**config.mk**
```make
export PLATFORM = ihp-sg13g2
export DESIGN_NAME = neighbor_pair_scheduler
export DESIGN_NICKNAME = d
export VERILOG_FILES = /design/src/rtl/neighbor_pair_scheduler.sv
export SDC_FILE = /design/constraint.sdc
export NUM_CORES = 1
export LEC_CHECK = 0
export BUFFER_PORTS_ARGS = -buffer_cell sg13g2_buf_2
export CORE_UTILIZATION = 41
export DETAILED_ROUTE_END_ITERATION = 12
export SETUP_SLACK_MARGIN = 0.02
export SYNTH_ARGS = -nofsm -noshare
export SYNTH_HDL_FRONTEND = slang
export SYNTH_SLANG_ARGS = --single-unit
```
**constraint.sdc**
```tcl
create_clock -name clk_in -period 1.4 [get_ports clk_in]
set_clock_uncertainty 0.2 [all_clocks]
set_input_delay 0.07 -clock clk_in [delete_from_list [all_inputs] [get_ports clk_in]]
set_output_delay 0.07 -clock clk_in [all_outputs]
set_load 0.03 [all_outputs]
```
**src/rtl/neighbor_pair_scheduler.sv**
```systemverilog
// rtl/neighbor_pair_scheduler.sv - streams particle pairs through calc_distance and emits neighbours closer than H
// Define SCHED_FULL_MATRIX_EN to sweep every ordered pair (i,j), j != i, instead of the upper triangle i<j.
module neighbor_pair_scheduler #(
    parameter int          N_PART    = 64,
    parameter int          DIMS      = 2,
    parameter logic [15:0] H         = 16'h4400,
    parameter int          MEM_LAT   = 2,
    parameter int          TAG_DEPTH = 32,
    localparam int         ADDR_W    = (N_PART > 1) ? $clog2(N_PART) : 1,
    localparam int         PW        = 16 * DIMS
) (
    input  logic              clk_in,
    input  logic              rst_n,
    input  logic              start,
    output logic              busy,
    output logic              done,
    output logic              err,
    output logic [ADDR_W-1:0] pos_addr,
    output logic              pos_rd,
    input  logic [PW-1:0]     pos_rdata,
    output logic [PW-1:0]     dist_r_i,
    output logic [PW-1:0]     dist_r_j,
    output logic              dist_valid,
    input  logic [15:0]       dist_result,
    input  logic              dist_done,
    output logic              pair_valid,
    output logic [ADDR_W-1:0] pair_i,
    output logic [ADDR_W-1:0] pair_j,
    output logic [15:0]       pair_dist
);
`ifdef SCHED_FULL_MATRIX_EN
    localparam bit FULL = 1'b1;
`else
    localparam bit FULL = 1'b0;
`endif
    localparam int                PTR_W  = (TAG_DEPTH > 1) ? $clog2(TAG_DEPTH) : 1;
    localparam int                CNT_W  = $clog2(TAG_DEPTH + 1);
    localparam logic [ADDR_W-1:0] I_LAST = ADDR_W'(FULL ? N_PART - 1 : N_PART - 2);
    localparam logic [ADDR_W:0]   N_END  = (ADDR_W + 1)'(N_PART);

    typedef enum logic [2:0] {S_IDLE, S_FETCH_I, S_WAIT_I, S_ISSUE, S_WAIT_J, S_DRAIN, S_DONE} state_t;

    state_t            state_q, state_d;
    logic [ADDR_W-1:0] i_q, i_d, j_q, j_d;
    logic [PW-1:0]     r_i_q;
    logic              err_q;
    // one entry per position read in flight; isi marks the r_i fetch rather than a pair
    logic [MEM_LAT-1:0] ln_v_q, ln_isi_q;
    logic [ADDR_W-1:0]  ln_i_q [MEM_LAT];
    logic [ADDR_W-1:0]  ln_j_q [MEM_LAT];
    logic [ADDR_W-1:0]  fifo_i_q [TAG_DEPTH];
    logic [ADDR_W-1:0]  fifo_j_q [TAG_DEPTH];
    logic [PTR_W-1:0]   wptr_q, rptr_q;
    logic [CNT_W-1:0]   cnt_q;
    logic               pair_valid_q;
    logic [ADDR_W-1:0]  pair_i_q, pair_j_q;
    logic [15:0]        pair_dist_q;

    logic              issue_rd, issue_isi, err_clr, line_busy, j_last;
    logic              tail_v, tail_isi, push, pop_ok, below_h;
    logic [ADDR_W-1:0] rd_addr, first_j;
    logic [ADDR_W:0]   j_inc;
    logic [31:0]       in_flight;

    function automatic logic [PTR_W-1:0] ptr_next(input logic [PTR_W-1:0] p);
        return (p == PTR_W'(TAG_DEPTH - 1)) ? '0 : p + 1'b1;
    endfunction

    assign tail_v   = ln_v_q[MEM_LAT-1];
    assign tail_isi = ln_isi_q[MEM_LAT-1];
    assign push     = tail_v & ~tail_isi;
    assign pop_ok   = dist_done & (cnt_q != '0);
    // sign bit ignored; Inf/NaN rejected even though H would already exclude them
    assign below_h  = (dist_result[14:10] != 5'h1F) && (dist_result[14:0] < H[14:0]);

    always_comb begin
        line_busy = 1'b0;
        in_flight = 32'(cnt_q);
        for (int k = 0; k < MEM_LAT; k++) begin
            line_busy = line_busy | ln_v_q[k];
            if (ln_v_q[k] && !ln_isi_q[k]) in_flight = in_flight + 32'd1;
        end
    end

    always_comb begin
        j_inc = {1'b0, j_q} + 1'b1;
        if (FULL && j_inc == {1'b0, i_q}) j_inc = j_inc + 1'b1;
        j_last = (j_inc >= N_END);
        if (FULL) first_j = (i_q == '0) ? ADDR_W'(1) : '0;
        else      first_j = i_q + 1'b1;
    end

    always_comb begin
        state_d   = state_q;
        i_d       = i_q;
        j_d       = j_q;
        issue_rd  = 1'b0;
        issue_isi = 1'b0;
        rd_addr   = '0;
        err_clr   = 1'b0;
        case (state_q)
            S_IDLE: if (start) begin
                err_clr = 1'b1;
                i_d     = '0;
                state_d = (N_PART < 2) ? S_DRAIN : S_FETCH_I;
            end
            S_FETCH_I: begin
                issue_rd  = 1'b1;
                issue_isi = 1'b1;
                rd_addr   = i_q;
                state_d   = S_WAIT_I;
            end
            S_WAIT_I: if (tail_v && tail_isi) begin
                j_d     = first_j;
                state_d = S_ISSUE;
            end
            S_ISSUE: if (in_flight < 32'(TAG_DEPTH)) begin
                issue_rd = 1'b1;
                rd_addr  = j_q;
                if (j_last) state_d = S_WAIT_J;
                else        j_d     = j_inc[ADDR_W-1:0];
            end
            S_WAIT_J: if (!line_busy) begin
                if (i_q < I_LAST) begin
                    i_d     = i_q + 1'b1;
                    state_d = S_FETCH_I;
                end else begin
                    state_d = S_DRAIN;
                end
            end
            S_DRAIN: if (cnt_q == '0 && !line_busy) state_d = S_DONE;
            S_DONE:  state_d = S_IDLE;
            default: state_d = S_IDLE;
        endcase
    end

    always_ff @(posedge clk_in or negedge rst_n) begin
        if (!rst_n) begin
            state_q      <= S_IDLE;
            i_q          <= '0;
            j_q          <= '0;
            r_i_q        <= '0;
            err_q        <= 1'b0;
            ln_v_q       <= '0;
            ln_isi_q     <= '0;
            wptr_q       <= '0;
            rptr_q       <= '0;
            cnt_q        <= '0;
            pair_valid_q <= 1'b0;
            pair_i_q     <= '0;
            pair_j_q     <= '0;
            pair_dist_q  <= '0;
        end else begin
            state_q <= state_d;
            i_q     <= i_d;
            j_q     <= j_d;
            for (int k = MEM_LAT - 1; k > 0; k--) begin
                ln_v_q[k]   <= ln_v_q[k-1];
                ln_isi_q[k] <= ln_isi_q[k-1];
            end
            ln_v_q[0]   <= issue_rd;
            ln_isi_q[0] <= issue_isi;
            if (tail_v && tail_isi) r_i_q <= pos_rdata;
            if (push)   wptr_q <= ptr_next(wptr_q);
            if (pop_ok) rptr_q <= ptr_next(rptr_q);
            if (push && !pop_ok)      cnt_q <= cnt_q + 1'b1;
            else if (pop_ok && !push) cnt_q <= cnt_q - 1'b1;
            if (err_clr) err_q <= 1'b0;
            if (dist_done && cnt_q == '0) err_q <= 1'b1;
            pair_valid_q <= pop_ok && below_h;
            if (pop_ok) begin
                pair_i_q    <= fifo_i_q[rptr_q];
                pair_j_q    <= fifo_j_q[rptr_q];
                pair_dist_q <= dist_result;
            end
        end
    end

    always_ff @(posedge clk_in) begin
        for (int k = MEM_LAT - 1; k > 0; k--) begin
            ln_i_q[k] <= ln_i_q[k-1];
            ln_j_q[k] <= ln_j_q[k-1];
        end
        ln_i_q[0] <= i_q;
        ln_j_q[0] <= rd_addr;
        if (push) begin
            fifo_i_q[wptr_q] <= ln_i_q[MEM_LAT-1];
            fifo_j_q[wptr_q] <= ln_j_q[MEM_LAT-1];
        end
    end

    assign busy       = (state_q != S_IDLE);
    assign done       = (state_q == S_DONE);
    assign err        = err_q;
    assign pos_rd     = issue_rd;
    assign pos_addr   = rd_addr;
    assign dist_valid = push;
    assign dist_r_i   = push ? r_i_q : '0;
    assign dist_r_j   = push ? pos_rdata : '0;
    assign pair_valid = pair_valid_q;
    assign pair_i     = pair_i_q;
    assign pair_j     = pair_j_q;
    assign pair_dist  = pair_dist_q;

endmodule

```
**ihp-sg13g2_excerpts/config.mk**
```make
# Excerpt of ihp-sg13g2/config.mk
# The design's config.mk overrides what is set with ?=.
export DONT_USE_CELLS += \
sg13g2_lgcp_1 \
sg13g2_sighold \
sg13g2_slgcp_1 \
sg13g2_dfrbp_2
export MIN_ROUTING_LAYER    ?= Metal2
export MAX_ROUTING_LAYER    ?= Metal5
```
**ihp-sg13g2_excerpts/tech.lef**
```lef
# Excerpt of ihp-sg13g2/lef/sg13g2_tech.lef
LAYER Metal2
  TYPE ROUTING ;
  DIRECTION VERTICAL ;
  PITCH 0.48 ;
  WIDTH 0.20 ;
END Metal2
LAYER Metal3
  TYPE ROUTING ;
  DIRECTION HORIZONTAL ;
  PITCH 0.42 ;
  WIDTH 0.20 ;
END Metal3
LAYER Metal4
  TYPE ROUTING ;
  DIRECTION VERTICAL ;
  PITCH 0.48 ;
  WIDTH 0.20 ;
END Metal4
LAYER Metal5
  TYPE ROUTING ;
  DIRECTION HORIZONTAL ;
  PITCH 0.42 ;
  WIDTH 0.20 ;
END Metal5
# Excerpt of ihp-sg13g2/lef/sg13g2_stdcell.lef
SITE CoreSite
  CLASS CORE ;
  SIZE 0.48 BY 3.78 ;
END CoreSite
```
**ihp-sg13g2_excerpts/setRC.tcl**
```tcl
# Excerpt of ihp-sg13g2/setRC.tcl
# kohm/um and pF/um, for estimates until the routed wires are extracted.
set_layer_rc -layer Metal2 -resistance 2.53519E-03 -capacitance 1.69121E-04
set_layer_rc -layer Metal3 -resistance 1.54329E-03 -capacitance 1.82832E-04
set_layer_rc -layer Metal4 -resistance 6.31424E-04 -capacitance 1.66454E-04
set_layer_rc -layer Metal5 -resistance 6.84051E-04 -capacitance 8.57431E-05
set_wire_rc -signal -resistance 2.07259E-03 -capacitance 1.73072E-04
set_wire_rc -clock -resistance 2.48603E-03 -capacitance 1.44812E-04
```
**ihp-sg13g2_excerpts/cells.lib**
```liberty
/* Parts of the Liberty data used for synthesis and timing (excerpt, values as in the source). It
   holds, for a selection of cell families, the type with the most total area after synthesis (run
   1). It also covers part of the worst setup path after layout (run 1). Delay tables are given for
   some arcs of that path, cut to the rows and columns near its slews and loads. The other tables
   are samples, cut to their first index points. Other cells, attributes and tables are omitted. */
/* ihp-sg13g2/lib/sg13g2_stdcell_typ_1p20V_25C.lib */
library (sg13g2_stdcell_typ_1p20V_25C) {
  delay_model : table_lookup;
  capacitive_load_unit (1,pf);
  leakage_power_unit : "1pW";
  time_unit : "1ns";
  voltage_unit : "1V";
  nom_temperature : 25;
  nom_voltage : 1.2;
  operating_conditions (sg13g2_stdcell_typ_1p20V_25C) {
    process : 1;
    temperature : 25;
    voltage : 1.2;
  }
  lu_table_template (TIMING_DELAY_7x7ds1) {
    variable_1 : input_net_transition;
    variable_2 : total_output_net_capacitance;
  }
  power_lut_template (passive_POWER_7x1ds1) {
    variable_1 : input_transition_time;
  }
  cell (sg13g2_a21oi_2) {
    area : 14.5152;
    pin (Y) {
      direction : "output";
      function : "!((A1*A2)+B1)";
      timing () {
        related_pin : "A2";
        timing_sense : negative_unate;
        timing_type : combinational;
        cell_fall (TIMING_DELAY_7x7ds1) {
          index_1 ("0.0186, 0.0966, 0.174");
          index_2 ("0.001, 0.0468");
          values ( \
            "0.0407251, 0.137925", \
            "0.0687005, 0.175312", \
            "0.0866366, 0.20758" \
          );
        }
      }
    }
    pin (A1) {
      direction : "input";
      capacitance : 0.00581304;
    }
    pin (A2) {
      direction : "input";
      capacitance : 0.00608028;
    }
    pin (B1) {
      direction : "input";
      capacitance : 0.00564011;
    }
  }
  cell (sg13g2_and2_1) {
    area : 9.072;
    cell_leakage_power : 137.61;
    pin (X) {
      direction : "output";
      function : "(A*B)";
    }
    pin (A) {
      direction : "input";
      capacitance : 0.00254256;
    }
    pin (B) {
      direction : "input";
      capacitance : 0.00253612;
    }
  }
  cell (sg13g2_buf_1) {
    area : 7.2576;
    pin (X) {
      direction : "output";
      function : "A";
      timing () {
        related_pin : "A";
        timing_sense : positive_unate;
        timing_type : combinational;
        cell_fall (TIMING_DELAY_7x7ds1) {
          index_1 ("0.0186, 0.0966");
          index_2 ("0.001, 0.0234, 0.039");
          values ( \
            "0.0526983, 0.107891, 0.142774", \
            "0.0854813, 0.142136, 0.177085" \
          );
        }
      }
    }
    pin (A) {
      direction : "input";
      capacitance : 0.00226339;
    }
  }
  cell (sg13g2_buf_8) {
    area : 23.5872;
    pin (X) {
      direction : "output";
      function : "A";
      timing () {
        related_pin : "A";
        timing_sense : positive_unate;
        timing_type : combinational;
        cell_fall (TIMING_DELAY_7x7ds1) {
          index_1 ("0.0186, 0.0966, 0.174");
          index_2 ("0.001, 0.1872, 0.312");
          values ( \
            "0.0630408, 0.128584, 0.164302", \
            "0.100198, 0.166951, 0.202729", \
            "0.124937, 0.193854, 0.229647" \
          );
        }
      }
    }
    pin (A) {
      direction : "input";
      capacitance : 0.00856578;
    }
  }
  cell (sg13g2_dfrbpq_1) {
    area : 48.9888;
    cell_leakage_power : 510.516;
    pin (Q) {
      direction : "output";
      function : "IQ";
    }
    pin (CLK) {
      direction : "input";
      capacitance : 0.00276968;
      internal_power () {
        rise_power (passive_POWER_7x1ds1) {
          index_1 ("0.0186, 0.0966, 0.174");
          values ( \
            "0.0110468, 0.0106605, 0.0106869" \
          );
        }
      }
    }
    pin (D) {
      direction : "input";
      capacitance : 0.00141962;
    }
    pin (RESET_B) {
      direction : "input";
      capacitance : 0.00508666;
    }
    ff (IQ,IQN) {
      clear : "RESET_B'";
      clocked_on : "CLK";
      next_state : "D";
    }
  }
  cell (sg13g2_dfrbpq_2) {
    area : 50.8032;
    pin (Q) {
      direction : "output";
      function : "IQ";
      timing () {
        related_pin : "CLK";
        timing_sense : non_unate;
        timing_type : rising_edge;
        cell_rise (TIMING_DELAY_7x7ds1) {
          index_1 ("0.0186, 0.0966");
          index_2 ("0.001, 0.0468");
          values ( \
            "0.167479, 0.239245", \
            "0.205028, 0.276785" \
          );
        }
      }
    }
    pin (CLK) {
      direction : "input";
      capacitance : 0.00277906;
    }
    pin (D) {
      direction : "input";
      capacitance : 0.00142328;
    }
    pin (RESET_B) {
      direction : "input";
      capacitance : 0.00513072;
    }
    ff (IQ,IQN) {
      clear : "RESET_B'";
      clocked_on : "CLK";
      next_state : "D";
    }
  }
  cell (sg13g2_inv_2) {
    area : 7.2576;
    pin (Y) {
      direction : "output";
      function : "!(A)";
      timing () {
        related_pin : "A";
        timing_sense : negative_unate;
        timing_type : combinational;
        cell_fall (TIMING_DELAY_7x7ds1) {
          index_1 ("0.0966, 0.174");
          index_2 ("0.001, 0.0468, 0.078");
          values ( \
            "0.0342181, 0.117249, 0.15504", \
            "0.0429622, 0.15119, 0.195612" \
          );
        }
      }
    }
    pin (A) {
      direction : "input";
      capacitance : 0.00567488;
    }
  }
  cell (sg13g2_mux2_1) {
    area : 18.144;
    cell_leakage_power : 246.339;
    pin (X) {
      direction : "output";
      function : "(!S*A0)+(S*A1)";
    }
    pin (A0) {
      direction : "input";
      capacitance : 0.00278055;
    }
    pin (A1) {
      direction : "input";
      capacitance : 0.00288461;
    }
    pin (S) {
      direction : "input";
      capacitance : 0.00505031;
    }
  }
  cell (sg13g2_nand4_1) {
    area : 10.8864;
    pin (Y) {
      direction : "output";
      function : "!(A*B*C*D)";
      timing () {
        related_pin : "B";
        timing_sense : negative_unate;
        timing_type : combinational;
        cell_fall (TIMING_DELAY_7x7ds1) {
          index_1 ("0.0186, 0.0966");
          index_2 ("0.001, 0.0234, 0.039");
          values ( \
            "0.0712232, 0.249198, 0.371532", \
            "0.0971045, 0.281225, 0.404159" \
          );
        }
      }
    }
    pin (A) {
      direction : "input";
      capacitance : 0.00287103;
    }
    pin (B) {
      direction : "input";
      capacitance : 0.00301034;
    }
    pin (C) {
      direction : "input";
      capacitance : 0.00302907;
    }
    pin (D) {
      direction : "input";
      capacitance : 0.00299934;
    }
  }
}
```
The excerpt's cells in the synthesized netlist (run 1).
Instances and area: dfrbpq_1 (count 505, area 24739.3 µm²); mux2_1 (count 465, area 8437.0 µm²); and2_1 (count 75, area 680.4 µm²); buf_1 (count 86, area 624.2 µm²); buf_8 (count 18, area 424.6 µm²); nand4_1 (count 4, area 43.5 µm²); types not in the excerpt (31) (count 554, area 7850.1 µm²); total (count 1707, area 42799.1 µm²).

Slew, load and delay along the final worst setup path (run 1). With extracted wires. A load is pins plus wire; the timer also models wire resistance, so a delay can differ from the table's value at that load.

Kind: reg-to-output. Launch clock arrival: 0.3216 ns.

Arcs: dfrbpq_2 (pins CLK -> Q, transitions rise -> rise, input wire delay 0.0000 ns, slew at the input 0.0229 ns, fanout 2, load 0.0158 pF, arc delay 0.1926 ns, arrival at the output 0.5141 ns); buf_8 (pins A -> X, transitions rise -> rise, input wire delay 0.0002 ns, slew at the input 0.0450 ns, fanout 5, load 0.0302 pF, arc delay 0.0799 ns, arrival at the output 0.5942 ns); nand4_1 (pins B -> Y, transitions rise -> fall, input wire delay 0.0004 ns, slew at the input 0.0288 ns, fanout 1, load 0.0096 pF, arc delay 0.1435 ns, arrival at the output 0.7381 ns); a21oi_2 (pins B1 -> Y, transitions fall -> rise, input wire delay 0.0001 ns, slew at the input 0.1377 ns, fanout 2, load 0.0116 pF, arc delay 0.1103 ns, arrival at the output 0.8486 ns); a21oi_2 (pins A2 -> Y, transitions rise -> fall, input wire delay 0.0001 ns, slew at the input 0.0883 ns, fanout 4, load 0.0230 pF, arc delay 0.1161 ns, arrival at the output 0.9649 ns); buf_2 (pins A -> X, transitions fall -> fall, input wire delay 0.0006 ns, slew at the input 0.0988 ns, fanout 5, load 0.0195 pF, arc delay 0.1233 ns, arrival at the output 1.0888 ns); buf_1 (pins A -> X, transitions fall -> fall, input wire delay 0.0003 ns, slew at the input 0.0435 ns, fanout 1, load 0.0035 pF, arc delay 0.0693 ns, arrival at the output 1.1584 ns); a22oi_1 (pins B2 -> Y, transitions fall -> rise, input wire delay 0.0000 ns, slew at the input 0.0218 ns, fanout 1, load 0.0067 pF, arc delay 0.0835 ns, arrival at the output 1.2420 ns); inv_2 (pins A -> Y, transitions rise -> fall, input wire delay 0.0000 ns, slew at the input 0.0977 ns, fanout 2, load 0.0154 pF, arc delay 0.0605 ns, arrival at the output 1.3025 ns); buf_8 (pins A -> X, transitions fall -> fall, input wire delay 0.0002 ns, slew at the input 0.0423 ns, fanout 1, load 0.0343 pF, arc delay 0.0859 ns, arrival at the output 1.3886 ns).

Arrival time: 1.3892 ns. Data required time: 1.1300 ns. Setup slack: -0.2592 ns.

==> flow_metrics.py, run 1 <==
metrics = {
    "final_layout": {
        "multi_input_area_um2": 16200,
        "nets": 2703,
        "final.fill_count": 4997,
        "instances_no_fill": 2651,
        "area_growth_pct": 35.8,
        "diodes": 0,
        "postLayoutCellArea_um2": 58100,
        "mostFrequentLayoutCells": "dfrbpq_1 (499), mux2_1 (458), tiehi (408), buf_8 (178), buf_1 (175)",
        "drive_gt1_frac": 0.239,
        "fin_util": 0.561,
        "final_common_cell": "dfrbpq_1",
        "seqCellArea_um2": 24800,
    },
    "critical_path": {
        "regToRegEndpoint": "ln_j_q[0][3]",
        "worst-path-max-fanout": 5,
        "r2r_slack_ns": -0.25,
        "cp-start-kind": "flop",
        "cp_cell_sequence": "buf_8 -> nand4_1 -> a21oi_2 -> a21oi_2 -> buf_2 -> buf_1 -> a22oi_1 -> inv_2 -> buf_8",
        "r2r.worst_path.cells": 13,
        "critical_path_class": "reg2out",
        "slowest_stage": "dfrbpq_2",
        "regToRegStartpoint": "cnt_q[2]",
        "critPathMaxStageDelay_ns": 0.19,
        "cp-end-kind": "primary output",
        "crit_required_ns": 1.13,
        "critPathArrivalTime_ns": 1.39,
    },
    "flow_run": {
        "maxCapViolations": 0,
    },
    "cts": {
        "clkSlewWorstSetupHoldPaths_ns": 0.02,
        "cts_max_level": 4,
        "numCtsBuffers": 81,
        "clock_path_buffers": 3,
        "insertion_delay_ns": 0.33,
        "cts_tree": "done",
        "clockRootBuffer": "buf_16",
        "clock_sinks": 505,
    },
    "timing": {
        "period_needed_ns": 1.66,
        "hold_viol_final": 5,
        "tightest_slew_ns": 0.435,
        "grt_setup_unrepaired": "yes",
        "setup_viol": 474,
        "fin_crit_sh": 1.19,
        "hold_ws_ns": -0.00824,
        "layout_setup_ws_ns": -0.259,
        "slew_headroom": 0.826,
        "slew_violations": 0,
        "timing.fmax_mhz": 603,
        "drv_fanout": 1,
    },
    "die": {
        "initial_core_util": 0.413,
        "taps": 0,
        "core_area_um2": 104000,
        "fp.dieW_um": 358,
        "rows": 85,
        "die-area_um2": 128000,
        "pin_count": 156,
        "dieHeight_um": 358,
    },
    "routing": {
        "remaining_drc_errors": 0,
        "vias": 15800,
        "ant_nets": 0,
        "vias_per_cell": 5.97,
        "route.metal4.wl_um": 3010,
        "drt-wirelength-per-cell_um": 35.3,
        "wl_metal3_um": 42600,
        "drt_iter0_drc": 800,
        "drt_pass1_iterations": 5,
        "routed_wl_um": 93700,
        "metal2Wirelength_um": 48100,
    },
    "synth": {
        "synth_cells": 1707,
        "synth-seq-cells": 505,
        "syn_area_um2": 42800,
        "synth_cell_types": 37,
        "synth_warnings": 1,
        "avgSynthCellArea_um2": 25.1,
        "synth_ff_type": "dfrbpq_1",
        "yosysSeqAreaShare": 0.578,
    },
    "global_route": {
        "grt_pass1_vias": 17200,
        "grt_pass1_wl_um": 137000,
        "grt_max_degree": 17,
        "grt_usage": 0.0943,
        "antenna_found_initial": 0,
        "overflow": 0,
    },
    "power_and_ir_drop": {
        "peakVddDrop_uv": 17200,
        "p_per_area_nw_per_um2": 1060,
        "power.leakage_uw": 3.42,
    },
    "hold_path": {
        "worstHoldPathType": "reg2reg",
        "min_to": "ln_j_q[0][10]",
        "whs_path_depth": 0,
        "holdCritStartpoint": "ln_j_q[0][4]",
    },
    "status": {
        "outcome": "finished with violations",
        "violations": "negative hold slack, max-fanout violations, negative setup slack",
    },
    "placement": {
        "place.gp.congestion": 0.610,
        "dpl_cell_area_um2": 49100,
        "pre_cts_ws_ns": -0.261,
        "place_hpwl_um": 64200,
        "placed_cells": 2414,
        "io_buffers": 155,
    },
}
repair_timing:
action                                 in CTS  in global routing
endpoints found under the hold margin      98                  0
pin swaps                                  73                 45
setup endpoints to repair                 467                510
setup buffers                              68                 45
hold buffers                               59                  0
resized for setup                         327                136
area by class of cell:
type / instances / share of cell area
flip-flops and latches: 505 / 0.426
multi-input cells: 987 / 0.279
repair buffers: 644 / 0.178
clock buffers: 82 / 0.0640
tie cells: 408 / 0.0510
inverters: 24 / 0.00268
clock inverters: 1 / 0.0000937
worst max path at each step:
stage / start / end / slack [ns] / cells after the start
2_1_floorplan: ln_isi_q[1] / fifo_i_q[1][1] / -0.03 / 9
3_3_place_gp: rptr_q[2] / pair_j[0] / -0.22 / 9
3_5_place_dp: rptr_q[2] / pair_j[0] / -0.26 / 9
4_1_cts: cnt_q[4] / pos_addr[3] / -0.24 / 8
5_1_grt: cnt_q[2] / pos_addr[2] / -0.38 / 9
6_report: cnt_q[2] / pos_addr[2] / -0.26 / 9
cell families (layout without fill, tap and decap cells):
| family | count (synthesis) | count (layout) | synth area share |
|---|---|---|---|
| muxes | 548 | 548 | 0.271 |
| other | 1 | 408 | 0.000170 |
| buffers and inverters | 214 | 751 | 0.0508 |
| xor gates and xnor gates | 20 | 20 | 0.00678 |
| DFF | 505 | 505 | 0.578 |
| AOI/OAI and AO/OA | 128 | 128 | 0.0296 |
| and+or+nand+nor | 291 | 291 | 0.0636 |
state kept, by name, summed over array words and instances (netlist names):
name	cells
ln_j_q	12
r_i_q	32
ln_isi_q	2
pair_dist	16
fifo_j_q	192
ln_i_q	12
wptr_q	5
err	1
pair_valid	1
ln_v_q	2
i_q	6
state_q	3
pair_j	6
j_q	6
pair_i	6
fifo_i_q	192
cnt_q	6
rptr_q	5
worst max-delay path, delay by kind of cell (launching register included):
| kind | cells | cell delay, ns |
|---|---|---|
| buf+inv | 5 | 0.42 |
| simple gates | 1 | 0.14 |
| flops | 1 | 0.19 |
| compound gates | 3 | 0.31 |
report_power, final:
part / internal (uW) / switching (uW)
combinational: 12400 / 8410
sequential: 26000 / 2000
clock: 8510 / 4340
stage by stage:
step	total power (uW)	TNS, ns	hold WS (ns)
floorplan	38700	-0.312	-0.0559
global placement	43700	-28.70	-0.0159
detailed placement	44000	-34.28	-0.0158
CTS	60300	-55.11	0.000332
global route	64000	-97.92	0.00811
finish	61700	-61.00	-0.00824
synthesized netlist by cell type, types with 27 or more instances:
| cell type | instances | area, um^2 |
|---|---|---|
| nand2b_1 | 44 | 399 |
| mux4_1 | 83 | 3160 |
| nand2_1 | 27 | 196 |
| o21ai_1 | 62 | 562 |
| a21oi_1 | 32 | 290 |
| buf_1 | 86 | 624 |
| mux2_1 | 465 | 8440 |
| nor2_1 | 36 | 261 |
| and2_1 | 75 | 680 |
| buf_4 | 37 | 537 |
| dfrbpq_1 | 505 | 24700 |
| buf_2 | 49 | 445 |
per-layer routing:
layer   up-vias  part of all wire  GRT usage
Metal1     8015                 -          -
Metal2     7450              0.51      0.222
Metal3      355              0.45      0.157
Metal4        3             0.032    0.00362
Metal5        -           0.00019          0
(Power assumes the default switching activity.)
==> run 2, diff against run 1 <==
Clock period 1.4 ns to 1.85 ns, I/O delays scaled along.
==> flow_metrics.py, run 2 (synthesis gave the netlist of run 1 again) <==
metrics = {
    "routing": {
        "ant_nets": 0,
        "drt_pass1_iterations": 4,
        "wl_metal3_um": 40600,
        "routed_wl_um": 84000,
        "route.metal4.wl_um": 1210,
        "drt_iter0_drc": 696,
        "metal2Wirelength_um": 42200,
        "vias_per_cell": 6.00,
        "drt-wirelength-per-cell_um": 34.0,
        "vias": 14800,
        "remaining_drc_errors": 0,
    },
    "cts": {
        "clkSlewWorstSetupHoldPaths_ns": 0.02,
        "clockRootBuffer": "buf_16",
        "clock_sinks": 505,
        "cts_max_level": 4,
        "cts_tree": "done",
        "numCtsBuffers": 81,
        "clock_path_buffers": 3,
        "insertion_delay_ns": 0.33,
    },
    "power_and_ir_drop": {
        "power.leakage_uw": 3.61,
        "p_per_area_nw_per_um2": 812,
        "peakVddDrop_uv": 12400,
    },
    "global_route": {
        "overflow": 0,
        "grt_usage": 0.0855,
        "grt_pass1_wl_um": 125000,
        "grt_max_degree": 17,
        "grt_pass1_vias": 16200,
        "antenna_found_initial": 0,
    },
    "hold_path": {
        "worstHoldPathType": "reg2reg",
        "whs_path_depth": 0,
        "holdCritStartpoint": "ln_j_q[0][3]",
        "min_to": "ln_j_q[0][9]",
    },
    "flow_run": {
        "maxCapViolations": 0,
    },
    "timing": {
        "grt_setup_unrepaired": "no",
        "tns_ns": 0,
        "setup_viol": 0,
        "drv_fanout": 1,
        "hold_viol_final": 4,
        "timing.fmax_mhz": 558,
        "period_needed_ns": 1.79,
        "tightest_slew_ns": 0.379,
        "slew_headroom": 0.849,
        "fin_crit_sh": 0.969,
        "slew_violations": 0,
        "hold_ws_ns": -0.00417,
    },
    "critical_path": {
        "cp_cell_sequence": "buf_8 -> buf_8 -> buf_4 -> mux4_1 -> mux2_1 -> a221oi_1 -> nor3_1",
        "r2r.worst_path.cells": 7,
        "cp-start-kind": "flop",
        "crit_required_ns": 1.85,
        "critPathArrivalTime_ns": 1.79,
        "slowest_stage": "a221oi_1",
        "cp-end-kind": "flop",
        "critPathMaxStageDelay_ns": 0.34,
        "crit_top_cell": "buf_8",
        "r2r_slack_ns": 0.06,
        "critical_path_class": "reg2reg",
        "worst_path_dominant_cell_family": "multiplexers",
        "regToRegEndpoint": "pair_i[3]",
        "regToRegStartpoint": "rptr_q[0]",
        "critical_path_buf_inv_count": 3,
        "worst-path-max-fanout": 8,
    },
    "die": {
        "dieHeight_um": 358,
        "taps": 0,
        "initial_core_util": 0.413,
        "rows": 85,
        "core_area_um2": 104000,
        "die-area_um2": 128000,
        "pin_count": 156,
        "fp.dieW_um": 358,
    },
    "placement": {
        "placed_cells": 2326,
        "dpl_cell_area_um2": 47400,
        "place_hpwl_um": 62600,
        "place.gp.congestion": 0.616,
        "io_buffers": 155,
    },
    "final_layout": {
        "postLayoutCellArea_um2": 52300,
        "final_common_cell": "dfrbpq_1",
        "fin_util": 0.504,
        "area_growth_pct": 22.1,
        "instances_no_fill": 2474,
        "diodes": 0,
        "nets": 2526,
        "mostFrequentLayoutCells": "dfrbpq_1 (504), mux2_1 (465), tiehi (408), buf_2 (201), buf_1 (168)",
        "top_regs": "fifo_i_q: 192 flops, fifo_j_q: 192 flops, r_i_q: 32 flops",
        "drive_gt1_frac": 0.147,
    },
    "status": {
        "outcome": "finished with violations",
        "violations": "negative hold slack, max-fanout violations",
    },
}
[run 2: worst max path at each step]
stage,startpoint,end,cells past startpoint
floorplan,ln_isi_q[1],fifo_i_q[1][1],9
global placement,rptr_q[1],pair_j[0],9
detailed placement,rptr_q[1],pair_j[0],10
CTS,ln_isi_q[1],dist_r_i[6],8
global route,ln_isi_q[1],pos_addr[1],8
finish,rptr_q[0],pair_i[3],7
[run 2: worst register-to-register path, stage delays in order, from the launching register on]
cell and delay (ns):
dfrbpq_1 0.22, buf_8 0.12, buf_8 0.12, buf_4 0.15
mux4_1 0.25, mux2_1 0.17, a221oi_1 0.34, nor3_1 0.10
[run 2: layout make-up]
type	count	area, um^2
clock buffers	82	3720
repair buffers	467	4780
fillers	5458	51400
tie cells	408	2960
clock inverters	1	5.44
inverters	24	143
multi-input cells	987	15900
flip-flops and latches	505	24700
[run 2: where the power goes]
group	total (uW)	switching (uW)	internal, uW
combinational	11500	5310	6180
sequential	21300	1560	19700
clock	9680	3240	6440
total	42400	10100	32300
[run 2: metrics by stage]
stage               power [uW]  worst slack [ns]  hold slack (ns)
finish                   42400            0.0573         -0.00417
global placement         32300           -0.0382          -0.0158
floorplan                29300             0.419          -0.0334
CTS                      42400            0.0234         0.000854
detailed placement       32500            -0.230          -0.0158
global route             44000            0.0171          0.00361
[run 2: routing by layer]
| metal | track usage | part of all wire |
|---|---|---|
| Metal4 | 0.000461 | 0.014 |
| Metal3 | 0.149 | 0.48 |
| Metal5 | 0 | 0.000036 |
| Metal2 | 0.196 | 0.50 |
[run 2: repair_timing]
| action | 4_1_cts | 5_1_grt |
|---|---|---|
| setup buffers | 3 | 2 |
| endpoints found under the setup margin | 62 | 50 |
| pin swaps | 2 | 2 |
| hold buffers | 60 | 0 |
| endpoints found under the hold margin | 80 | 0 |
| resized for setup | 10 | 19 |
==> run 3, diff against run 2 <==
Settings changed: RECOVER_POWER set to 50.
==> flow_metrics.py, run 3 (synthesis gave the netlist of run 1 again) <==
metrics = {
    "timing": {
        "tightest_slew_ns": 0.476,
        "hold_viol_final": 4,
        "setup_viol": 0,
        "grt_setup_unrepaired": "no",
        "tns_ns": 0,
        "hold_ws_ns": -0.00416,
        "timing.fmax_mhz": 562,
        "fin_crit_sh": 0.962,
        "drv_fanout": 1,
        "slew_headroom": 0.810,
        "period_needed_ns": 1.78,
        "slew_violations": 0,
    },
    "critical_path": {
        "worst-path-max-fanout": 8,
        "worst_path_dominant_cell_family": "simple AND/OR/NAND/NOR gates",
        "critPathMaxStageDelay_ns": 0.30,
        "cp-end-kind": "flop",
        "critical_path_buf_inv_count": 2,
        "cp-start-kind": "flop",
        "cp_cell_sequence": "inv_1 -> nor2_1 -> nand2_2 -> nor2_1 -> buf_1 -> mux2_1",
        "regToRegEndpoint": "fifo_i_q[25][4]",
        "critPathArrivalTime_ns": 1.78,
        "crit_required_ns": 1.85,
        "r2r.worst_path.cells": 6,
        "critical_path_class": "reg2reg",
        "regToRegStartpoint": "wptr_q[4]",
        "critical_path_depth": 6,
        "cp-startpoint": "wptr_q[4]",
        "r2r_slack_ns": 0.07,
        "crit_top_cell": "nor2_1",
        "slowest_stage": "dfrbpq_1",
        "endpoint": "fifo_i_q[25][4]",
    },
    "global_route": {
        "grt_usage": 0.0855,
        "grt_pass1_wl_um": 125000,
        "grt_pass1_vias": 16200,
        "antenna_found_initial": 0,
        "overflow": 0,
        "grt_max_degree": 17,
    },
    "die": {
        "initial_core_util": 0.413,
        "core_area_um2": 104000,
        "fp.dieW_um": 358,
        "die-area_um2": 128000,
        "rows": 85,
        "pin_count": 156,
        "dieHeight_um": 358,
        "taps": 0,
    },
    "routing": {
        "drt_iter0_drc": 660,
        "ant_nets": 0,
        "vias_per_cell": 6.01,
        "drt_pass1_iterations": 4,
        "remaining_drc_errors": 0,
        "vias": 14900,
        "routed_wl_um": 84100,
        "drt-wirelength-per-cell_um": 34.0,
    },
    "placement": {
        "place.gp.congestion": 0.616,
        "placed_cells": 2326,
        "place_hpwl_um": 62600,
        "io_buffers": 155,
    },
    "status": {
        "outcome": "finished with violations",
        "violations": "negative hold slack, max-fanout violations",
    },
    "power_and_ir_drop": {
        "internal-power_uw": 32200,
        "power.leakage_uw": 3.61,
        "clock_power_share": 0.229,
        "pwr-share-seq": 0.502,
        "peakVddDrop_uv": 12400,
        "p_sw_frac": 0.238,
        "p_sw_uw": 10100,
        "p_total_uw": 42300,
        "p_per_area_nw_per_um2": 813,
        "comb_power_share": 0.269,
    },
    "cts": {
        "clock_sinks": 505,
        "cts_max_level": 4,
        "insertion_delay_ns": 0.33,
        "clockRootBuffer": "buf_16",
        "clkSlewWorstSetupHoldPaths_ns": 0.03,
        "numCtsBuffers": 81,
        "cts_tree": "done",
        "clock_path_buffers": 3,
    },
    "final_layout": {
        "final_common_cell": "dfrbpq_1",
        "seqCellArea_um2": 24700,
        "multi_input_area_um2": 15900,
        "drive_gt1_frac": 0.121,
        "final.fill_count": 5488,
        "diodes": 0,
        "top_regs": "fifo_i_q: 192 flops, fifo_j_q: 192 flops, r_i_q: 32 flops",
        "mostFrequentLayoutCells": "dfrbpq_1 (504), mux2_1 (465), tiehi (408), buf_1 (221), buf_2 (154)",
        "instances_no_fill": 2474,
        "area_growth_pct": 21.6,
        "nets": 2526,
        "fin_util": 0.502,
    },
    "hold_path": {
        "worstHoldPathType": "reg2reg",
    },
    "flow_run": {
        "maxCapViolations": 0,
    },
}
run 3: final cells by class:
cell class,count,share of cell area
tie,408,0.0569
sequential,505,0.475
clock buffer,82,0.0715
multi-input combinational,987,0.305
clock inverter,1,0.000105
timing repair buffer,467,0.0887
inverter,24,0.00275
run 3: through the flow:
step | instance area (um^2) | hold WS (ns) | setup slack, ns
global route | 52100 | 0.00361 | 0.0171
finish | 52100 | -0.00416 | 0.0712
CTS | 52200 | 0.000854 | 0.0234
detailed placement | 47400 | -0.0158 | -0.230
global placement | 47400 | -0.0158 | -0.0382
floorplan | 45800 | -0.0334 | 0.419
run 3: worst min-delay path by stage:
stage,slack (ns),cells past startpoint,end,startpoint
finish,-0.004,0,ln_j_q[0][9],ln_j_q[0][3]
global route,0.004,0,ln_j_q[0][6],ln_j_q[0][0]
CTS,0.0009,0,ln_j_q[0][9],ln_j_q[0][3]
detailed placement,-0.02,0,ln_i_q[0][7],ln_i_q[0][1]
global placement,-0.02,0,ln_j_q[0][6],ln_j_q[0][0]
floorplan,-0.03,1,pair_valid,dist_result[14]
run 3: repair_timing:
| item | CTS | global route |
|---|---|---|
| pin swaps | 2 | 2 |
| setup buffers | 3 | 2 |
| endpoints found under the setup margin | 62 | 50 |
| gates resized for setup | 10 | 19 |
| hold endpoints to repair | 80 | 0 |
| hold buffers | 60 | 0 |
run 3: power by group through the flow:
stage / clock (uW) / sequential [uW] / combinational [uW]
2_1_floorplan: 0 / 20700 / 8580
3_3_place_gp: 0 / 21300 / 11000
3_5_place_dp: 0 / 21400 / 11100
4_1_cts: 9810 / 21300 / 11300
5_1_grt: 10200 / 21600 / 12200
6_report: 9690 / 21300 / 11400
run 3: worst register-to-register path: stages (launching register included):
cell      delay, ns
dfrbpq_1       0.30
inv_1          0.13
nor2_1         0.13
nand2_2        0.13
nor2_1         0.29
buf_1          0.27
mux2_1         0.21
run 3: layer usage:
metal / track usage / vias to the layer above / wire, um
Metal1: - / 7651 / -
Metal2: 0.196 / 6991 / 41800
Metal3: 0.149 / 215 / 40700
Metal4: 0.000461 / 2 / 1600
Metal5: 0 / - / 17
